$ cat src/rtl/fpadd_norm.sv
// fpadd_norm: post-add normalizer for the binary32 adder datapath.
// Takes the mantissa sum/carry from the 24-bit adder plus the pre-add
// exponent and sign. It left-normalizes one bit per cycle and packs an
// IEEE-754 single-precision word behind valid/ready handshakes.
// Optional build macro FPN_ROUND_EN enables guard/round/sticky tracking
// and a round-to-nearest-even stage. Otherwise the result is truncated.
module fpadd_norm #(
    parameter int EW = 8,
    parameter int MW = 24
) (
    input  logic              clk,
    input  logic              rst,
    input  logic              in_valid,
    output logic              in_ready,
    input  logic [MW-1:0]     sum,
    input  logic              cout,
    input  logic              sub,
    input  logic [EW-1:0]     exp_in,
    input  logic              sign_in,
    input  logic [2:0]        grs,
    output logic              out_valid,
    input  logic              out_ready,
    output logic [EW+MW-1:0]  result,
    output logic              ovf,
    output logic              unf
);

    localparam logic [1:0] ST_IDLE = 2'd0;
    localparam logic [1:0] ST_NORM = 2'd1;
    localparam logic [1:0] ST_DONE = 2'd3;
`ifdef FPN_ROUND_EN
    localparam logic [1:0] ST_RND  = 2'd2;
    localparam logic [1:0] ST_POST = ST_RND;
`else
    localparam logic [1:0] ST_POST = ST_DONE;
`endif

    localparam logic [EW-1:0] EXP_ONE  = EW'(1);
    localparam logic [EW-1:0] EXP_TOP  = {{(EW-1){1'b1}}, 1'b0};
    localparam logic [MW-1:0] MANT_ONE = {1'b1, {(MW-1){1'b0}}};

    logic [1:0]    state;
    logic [MW-1:0] mant;
    logic [EW-1:0] e;
    logic          s;
    logic          ovf_r;
    logic          unf_r;
    logic          carry_case;

    assign carry_case = cout & ~sub;

`ifdef FPN_ROUND_EN
    logic          g;
    logic          r;
    logic          st;
    logic          round_up;
    logic [MW:0]   mant_inc;

    // Round-to-nearest-even decision and the incremented mantissa
    always_comb begin
        round_up = g & (r | st | mant[0]);
        mant_inc = {1'b0, mant} + 1'b1;
    end
`else
    logic unused_grs;
    assign unused_grs = ^grs;
`endif

    // Classification at accept, iterative normalization, optional rounding, output hold
    always_ff @(posedge clk or posedge rst) begin
        if (rst) begin
            state <= ST_IDLE;
            mant  <= '0;
            e     <= '0;
            s     <= 1'b0;
            ovf_r <= 1'b0;
            unf_r <= 1'b0;
`ifdef FPN_ROUND_EN
            g     <= 1'b0;
            r     <= 1'b0;
            st    <= 1'b0;
`endif
        end else begin
            case (state)
                ST_IDLE: begin
                    if (in_valid) begin
                        s     <= sign_in;
                        ovf_r <= 1'b0;
                        unf_r <= 1'b0;
`ifdef FPN_ROUND_EN
                        g     <= grs[2];
                        r     <= grs[1];
                        st    <= grs[0];
`endif
                        if (carry_case) begin
                            mant <= {1'b1, sum[MW-1:1]};
`ifdef FPN_ROUND_EN
                            g    <= sum[0];
                            r    <= grs[2];
                            st   <= |grs[1:0];
`endif
                            if (exp_in == EXP_TOP) begin
                                e     <= '1;
                                mant  <= MANT_ONE;
                                ovf_r <= 1'b1;
                                state <= ST_DONE;
                            end else begin
                                e     <= exp_in + 1'b1;
                                state <= ST_POST;
                            end
                        end else if (sum == '0) begin
                            mant  <= '0;
                            e     <= '0;
                            s     <= 1'b0;
                            state <= ST_DONE;
                        end else if (sum[MW-1]) begin
                            mant  <= sum;
                            e     <= exp_in;
                            state <= ST_POST;
                        end else if (exp_in <= EXP_ONE) begin
                            mant  <= sum;
                            e     <= '0;
                            unf_r <= 1'b1;
                            state <= ST_POST;
                        end else begin
                            mant  <= sum;
                            e     <= exp_in;
                            state <= ST_NORM;
                        end
                    end
                end

                ST_NORM: begin
                    if (mant[MW-1]) begin
                        state <= ST_POST;
                    end else if (e == EXP_ONE) begin
                        // Cannot go below the smallest normal exponent: emit as denormal
                        e     <= '0;
                        unf_r <= 1'b1;
                        state <= ST_POST;
                    end else begin
`ifdef FPN_ROUND_EN
                        mant <= {mant[MW-2:0], g};
                        g    <= r;
                        r    <= 1'b0;
`else
                        mant <= {mant[MW-2:0], 1'b0};
`endif
                        e    <= e - 1'b1;
                    end
                end

`ifdef FPN_ROUND_EN
                ST_RND: begin
                    if (round_up) begin
                        if (mant_inc[MW]) begin
                            // All-ones mantissa carries out: renormalize and bump exponent
                            mant <= MANT_ONE;
                            e    <= e + 1'b1;
                            if (e == EXP_TOP) begin
                                ovf_r <= 1'b1;
                            end
                        end else begin
                            mant <= mant_inc[MW-1:0];
                            // Denormal rounding into the hidden bit becomes the smallest normal
                            if (!mant[MW-1] && mant_inc[MW-1]) begin
                                e     <= EXP_ONE;
                                unf_r <= 1'b0;
                            end
                        end
                    end
                    state <= ST_DONE;
                end
`endif

                ST_DONE: begin
                    if (out_ready) begin
                        ovf_r <= 1'b0;
                        unf_r <= 1'b0;
                        state <= ST_IDLE;
                    end
                end

                default: state <= ST_IDLE;
            endcase
        end
    end

    assign in_ready  = (state == ST_IDLE);
    assign out_valid = (state == ST_DONE);
    assign result    = {s, e, mant[MW-2:0]};
    assign ovf       = ovf_r;
    assign unf       = unf_r;

endmodule

$ cat config.mk
export PLATFORM = ihp-sg13g2
export DESIGN_NAME = fpadd_norm
export DESIGN_NICKNAME = d
export VERILOG_FILES = /design/src/rtl/fpadd_norm.sv
export SDC_FILE = /design/constraint.sdc
export NUM_CORES = 1
export LEC_CHECK = 0
export BUFFER_PORTS_ARGS = -buffer_cell sg13g2_buf_2
export CORE_ASPECT_RATIO = 0.75
export CORE_UTILIZATION = 30
export CTS_CLUSTER_DIAMETER = 50
export CTS_CLUSTER_SIZE = 4
export DETAILED_ROUTE_END_ITERATION = 10
export GPL_TIMING_DRIVEN = 1
export HOLD_SLACK_MARGIN = 0.08
export MAX_ROUTING_LAYER = Metal4
export SLEW_MARGIN = 20
export SYNTH_ARGS = -nofsm -noshare
export SYNTH_HDL_FRONTEND = slang
export SYNTH_SLANG_ARGS = --single-unit
$ cat constraint.sdc
create_clock -name clk -period 1.5 [get_ports clk]
set_clock_uncertainty 0.2 [all_clocks]
set_input_delay 0.225 -clock clk [delete_from_list [all_inputs] [get_ports clk]]
set_output_delay 0.225 -clock clk [all_outputs]
set_load 0.03 [all_outputs]
==> flow_summary_export.csv, run 1 <==
group,metric,value,unit
drt,wl_metal3,6200,um
final_layout,n_fill_cell,1097,
synth,avgSynthCellArea,13.8,um2
floorplanning,io_pins,78,
drt,routed_wl,13000,um
synth,synthCells,366,
clock_tree,cts_htree_levels,3,
synth,yosys-top-cells-area,"dfrbpq_1, a22oi_1, buf_1, a21oi_2, and2_1",
drt,drtPass1Iterations,4,
sta,hold_viol_final,0,
power,powerDensity,877,nW/um2
sta,rsz0062_at_grt,"yes",
floorplanning,core,16400,um2
clock_tree,clk_latency,0.17,ns
floorplanning,chipWidth,185,um
floorplanning,tap-cell-count,0,
drt,route.metal4.wl,249,um
clock_tree,cts_tree,"done",
clock_tree,clkSlewWorstSetupHoldPaths,0.03,ns
worst_setup_path,slowest_stage,"dfrbpq_2",
place,routabilityCongestion,0.632,
worst_setup_path,startpoint_type,"register",
final_layout,most-common-layout-cells,"buf_2, buf_1, a22oi_1",
global_routing,grt_max_degree,9,
drt,drt-initial-drc-count,211,
global_routing,grt-ovfl-total,0,
final_layout,antennaDiodeCount,0,
worst_setup_path,critical_path.top_delay_family,"simple AND/OR/NAND/NOR gates",
synth,yosys_warnings,1,
place,dp_hpwl,10200,um
floorplanning,initial_core_util,0.309,
flow_run,maxCapViolCount,0,
place,dp_slack,-0.252,ns
sta,fin_crit,1.40,ns
worst_setup_path,crit_fanout,6,
global_routing,grt_pass1_wl,20000,um
worst_setup_path,critPathKind,"reg -> reg",
worst_setup_path,cp_slowest_stage_delay,0.19,ns
drt,drc,0,
sta,worst_slack,0.101,ns
sta,setup_violations,0,
global_routing,antenna_found_initial,0,
synth,ys.flop_type,"dfrbpq_1",
final_layout,nets,521,
floorplanning,dieHeight,147,um
synth,ys_seq_area_frac,0.358,
clock_tree,cts_made_buffers,9,
final_layout,fin_cells,484,
sta,worst_pin_slew,0.260,ns
floorplanning,num_rows,29,
outcome,run_status,"completed",
final_layout,mostFrequentLayoutCell,"buf_2",
synth,synth_top_area_share,0.358,
worst_setup_path,critPathArrivalTime,1.25,ns
worst_setup_path,cp_cell_sequence,"nor4_2 > nand4_1 > buf_1 > buf_1 > and2_2 > buf_4 > a21oi_1 > a22oi_1",
worst_setup_path,end_kind,"register",
sta,final.period_utilization,0.932,
power,leakagePower,661,nW
worst_setup_path,cp_common_cell,"buf_1",
global_routing,track_usage,0.0889,
sta,drv_fanout,0,
worst_setup_path,cp.required,1.35,ns
global_routing,grt_pass1_vias,3015,
synth,ys_ff_latch,37,
drt,vias,2989,
synth,syn_nets,408,
final_layout,syn_to_final_growth,23.5,%
sta,max_freq,0.715,GHz
drt,wl_metal2,6520,um
synth,synth_cell_type_count,30,
worst_setup_path,path_buf_inv,3,
sta,drv_slew,0,
clock_tree,clock_tree.root_cell,"buf_8",
place,dp_cells,458,
drt,via_per_inst,6.18,
floorplanning,die-area,27300,um2
sta,relSlewSlack,0.896,
clock_tree,cts.path.max_buffers,2,
worst_hold_path,hold_class,"reg -> reg",
synth,yosysTopAreaCell,"dfrbpq_1",
clock_tree,cts_sinks,37,
place,io_buffers,74,
drt,ant_nets,0,
power,irDropWorstVdd,9.40,mV
synth,synth_area,5060,um2
drt,wl_per_cell,26.8,um
final_layout,layout-drive-gt1-share,0.267,
-- worst min-delay path: stages, from the launching register on --
cell	delay (ns)
dfrbpq_1	0.17
a21oi_1	0.05
a21oi_1	0.03
-- through the flow --
step	setup TNS [ns]	cell area, um2	power (W)	util	hold WS (ns)
2_1_floorplan	0	5070	0.00402	-	0.0743
3_3_place_gp	-0.591	5770	0.00455	0.352	0.0771
3_5_place_dp	-1.49	5780	0.00460	0.353	0.0837
4_1_cts	0	6140	0.00542	0.375	0.0926
5_1_grt	-0.0243	6250	0.00583	0.382	0.0973
6_report	0	6250	0.00548	0.382	0.0874
-- worst paths after layout --
path	cells past startpoint	startpoint	end	slack [ns]
worst max-delay path	8	e[2]$_DFFE_PP0P_	mant[17]$_DFFE_PP0P_	0.10
worst min-delay path	2	unf$_DFFE_PP0P_	unf$_DFFE_PP0P_	0.09
worst max register to register	8	e[2]$_DFFE_PP0P_	mant[17]$_DFFE_PP0P_	0.10
worst min register to register	2	unf$_DFFE_PP0P_	unf$_DFFE_PP0P_	0.09
max in group asynchronous	4	rst	mant[1]$_DFFE_PP0P_	0.57
min in group asynchronous	2	rst	e[7]$_DFFE_PP0P_	0.12
-- registers in the layout (all words and copies together) (netlist names) --
signal  flops
mant       24
state       2
s           1
unf         1
ovf         1
e           8
-- per-layer routing --
metal,track usage,vias to the layer above,part of all wire
Metal1,-,1533,-
Metal4,0,0,0.019
Metal2,0.150,1393,0.50
Metal5,-,-,0
Metal3,0.111,63,0.48
-- logic make-up (layout without fill, tap and decap cells) --
kind of cell | Yosys count | count (layout) | synth area share
buffers and inverters | 84 | 202 | 0.148
DFF | 37 | 37 | 0.358
AOI/OAI and AO/OA | 113 | 113 | 0.248
and+or+nand+nor | 130 | 130 | 0.240
xor gates and xnor gates | 2 | 2 | 0.00574
-- cells in the mapped netlist, types with 5 or more instances --
master    number
nand4_1        9
a22oi_1       49
buf_1         40
nor4_1        10
nand2b_1       5
o21ai_1       19
a21oi_2       18
a221oi_1       6
dfrbpq_1      37
buf_8          7
a21oi_1       18
nor3_1         6
nor2_1        14
and2_1        28
nand2_1       12
inv_1         33
nand3_1        9
or2_1         23
-- report_power, final --
part / switching, W / internal [W] / total [W]
combinational: 0.00143 / 0.000993 / 0.00243
clock: 0.000312 / 0.000477 / 0.000789
sequential: 0.000264 / 0.00200 / 0.00227
-- layout make-up --
| class | count | area [um2] | area share |
|---|---|---|---|
| Inverter | 33 | 180 | 0.0287 |
| Sequential cell | 37 | 1820 | 0.291 |
| Timing Repair Buffer | 153 | 1490 | 0.239 |
| Clock buffer | 13 | 241 | 0.0386 |
| Clock inverter | 3 | 16.3 | 0.00261 |
| Multi-Input combinational cell | 245 | 2500 | 0.400 |
-- what timing repair did --
item	4_1_cts	5_1_grt
setup buffers	2	4
hold buffers	5	0
hold endpoints to repair	5	0
endpoints found under the setup margin	11	23
resized for setup	3	9
pin swaps	2	4
Power figures use the tool's default switching activity.
==> run 2, diff against run 1 <==
--- a/config.mk
+++ b/config.mk
@@ -14,6 +14,8 @@
 export GPL_TIMING_DRIVEN = 1
 export HOLD_SLACK_MARGIN = 0.08
 export MAX_ROUTING_LAYER = Metal4
+export REMOVE_ABC_BUFFERS = 1
+export SETUP_SLACK_MARGIN = 0.5
 export SLEW_MARGIN = 20
 export SYNTH_ARGS = -nofsm -noshare
 export SYNTH_HDL_FRONTEND = slang
==> run 2 against run 1 <==
Global-route usage grew 0.12 points. Die area is the same. Worst hold slack lost 0.014 ns. Clock-buffer cell count shrank 4. Worst setup slack lost 0.058 ns. Power grew 16%.
==> flow_summary_export.csv, run 2 (same netlist as run 1, synthesis figures left out) <==
group,metric,value,unit
final_layout,syn_to_final_growth,43.3,%
worst_setup_path,slowest_stage,"dfrbpq_2",
clock_tree,cts_hold_buffers,3,
sta,whs,0.0732,ns
sta,relSlewSlack,0.873,
floorplanning,io_pins,78,
sta,setup_violations,0,
place,routabilityCongestion,0.636,
drt,ant_nets,0,
final_layout,max_flop_register,"mant",
floorplanning,initial_core_util,0.309,
drt,drt-initial-drc-count,127,
place,io_buffers,74,
sta,worst_slack,0.0436,ns
sta,drv_fanout,0,
final_layout,multiInputGateArea,2640,um2
flow_run,maxCapViolCount,0,
clock_tree,clock_tree.root_cell,"buf_8",
worst_setup_path,cp_slowest_stage_delay,0.19,ns
drt,routed_wl,13900,um
place,dp_slack,-0.0349,ns
global_routing,grt_pass1_vias,3170,
clock_tree,cts_tree,"done",
worst_setup_path,startpoint_type,"register",
final_layout,mostFrequentLayoutCell,"buf_2",
drt,wl_per_cell,26.8,um
global_routing,grt_max_degree,9,
worst_hold_path,hold_class,"in -> reg",
final_layout,regArea,1830,um2
drt,vias,3156,
clock_tree,cts_made_buffers,9,
sta,hold_viol_final,0,
worst_setup_path,path_buf_inv,3,
worst_setup_path,critical_path.top_delay_family,"simple AND/OR/NAND/NOR gates",
global_routing,grt-ovfl-total,0,
floorplanning,core,16400,um2
worst_setup_path,crit_fanout,8,
floorplanning,num_rows,29,
drt,wl_metal3,6540,um
worst_setup_path,path_depth,8,
power,irDropWorstVdd,7.12,mV
drt,drtPass1Iterations,4,
clock_tree,cts.path.max_buffers,2,
worst_setup_path,critPathKind,"reg -> reg",
sta,max_freq,0.687,GHz
floorplanning,dieHeight,147,um
worst_setup_path,critical_path.endpoint,"mant[6]$_DFFE_PP0P_",
drt,drc,0,
global_routing,grt_pass1_wl,20200,um
drt,via_per_inst,6.09,
sta,final.period_utilization,0.971,
final_layout,nets,559,
floorplanning,tap-cell-count,0,
sta,rsz0062_at_grt,"yes",
global_routing,track_usage,0.0902,
worst_setup_path,reg2reg_depth,8,
worst_setup_path,r2r-end,"mant[6]$_DFFE_PP0P_",
place,dpl_cell_area,5840,um2
place,dp_hpwl,10300,um
clock_tree,clk_latency,0.17,ns
final_layout,most-common-layout-cells,"buf_2, buf_1, a22oi_1",
drt,route.metal4.wl,378,um
final_layout,antennaDiodeCount,0,
final_layout,fin_area,7260,um2
worst_setup_path,cp.required,1.34,ns
final_layout,n_fill_cell,1001,
final_layout,largest_reg_flops,24,
outcome,run_status,"completed",
worst_setup_path,end_kind,"register",
drt,wl_metal2,6960,um
worst_setup_path,r2r_slack,0.04,ns
sta,fin_crit,1.46,ns
sta,worst_pin_slew,0.318,ns
worst_setup_path,cp_cell_sequence,"nor4_2 > nand4_1 > buf_1 > buf_8 > and2_2 > buf_4 > a21oi_2 > a22oi_1",
worst_setup_path,r2r_start,"e[5]$_DFFE_PP0P_",
floorplanning,die-area,27300,um2
sta,drv_slew,0,
final_layout,reg_top3,"mant (24), e (8), state (2)",
final_layout,final_util,0.443,
sta,tns,0,ns
clock_tree,cts_htree_levels,3,
worst_setup_path,critPathArrivalTime,1.30,ns
final_layout,layout-drive-gt1-share,0.369,
worst_setup_path,cp-startpoint,"e[5]$_DFFE_PP0P_",
power,powerDensity,876,nW/um2
power,leakagePower,627,nW
global_routing,antenna_found_initial,0,
clock_tree,clkSlewWorstSetupHoldPaths,0.03,ns
floorplanning,chipWidth,185,um
clock_tree,cts_sinks,37,
## run 2: changes by cell type in the layout (fill, tap and decap cells not counted), moves of 5 or more
cell / previous run / this run
buf_8: 14 / 36
dfrbpq_1: 34 / 27
dfrbpq_2: 3 / 10
nor4_1: 10 / 3
nor4_2: 1 / 8
buf_16: 2 / 8
buf_4: 4 / 10
a21oi_1: 18 / 13
a21oi_2: 18 / 23
buf_1: 58 / 63
## run 2: metal layers
metal	track usage	share of wire	vias to the layer above
Metal5	-	0	-
Metal2	0.145	0.50	1463
Metal3	0.117	0.47	79
Metal1	-	-	1614
Metal4	0	0.027	0
## run 2: timing repair
| action | CTS | global route |
|---|---|---|
| setup buffers | 23 | 21 |
| gates resized for setup | 79 | 38 |
| endpoints found under the hold margin | 4 | 1 |
| endpoints found under the setup margin | 45 | 47 |
| pin swaps | 21 | 19 |
## run 2: worst min-delay path by stage
stage               startpoint                   end  slack (ns)  depth (start not counted)
2_1_floorplan        out_ready  state[0]$_DFFE_PP0P_        0.10                          1
3_3_place_gp   unf$_DFFE_PP0P_       unf$_DFFE_PP0P_        0.08                          2
3_5_place_dp   unf$_DFFE_PP0P_       unf$_DFFE_PP0P_        0.08                          2
4_1_cts              exp_in[6]      e[6]$_DFFE_PP0P_        0.05                          3
5_1_grt              exp_in[6]      e[6]$_DFFE_PP0P_        0.07                          3
6_report             exp_in[6]      e[6]$_DFFE_PP0P_        0.07                          3
## run 2: power by group
part | total (W) | internal [W] | switching (W)
sequential | 0.00229 | 0.00202 | 0.000262
combinational | 0.00334 | 0.00168 | 0.00166
clock | 0.000730 | 0.000446 | 0.000284
total | 0.00636 | 0.00415 | 0.00221
## run 2: stage by stage
stage	instances	total power [W]
after global routing	518	0.00669
after floorplan	315	0.00371
after detailed placement	459	0.00464
after global placement	459	0.00460
after CTS	497	0.00600
final	518	0.00636
## run 2: worst min-delay path, cell delays in order
cell and delay, ns:
buf_2 0.08, nand4_1 0.04, a22oi_1 0.06
## run 2: cell type report
class | instances | share of cell area
multi-input cells | 245 | 0.364
clock buffers | 9 | 0.0293
flip-flops and latches | 37 | 0.252
repair buffers | 191 | 0.328
clock inverters | 3 | 0.00225
inverters | 33 | 0.0248
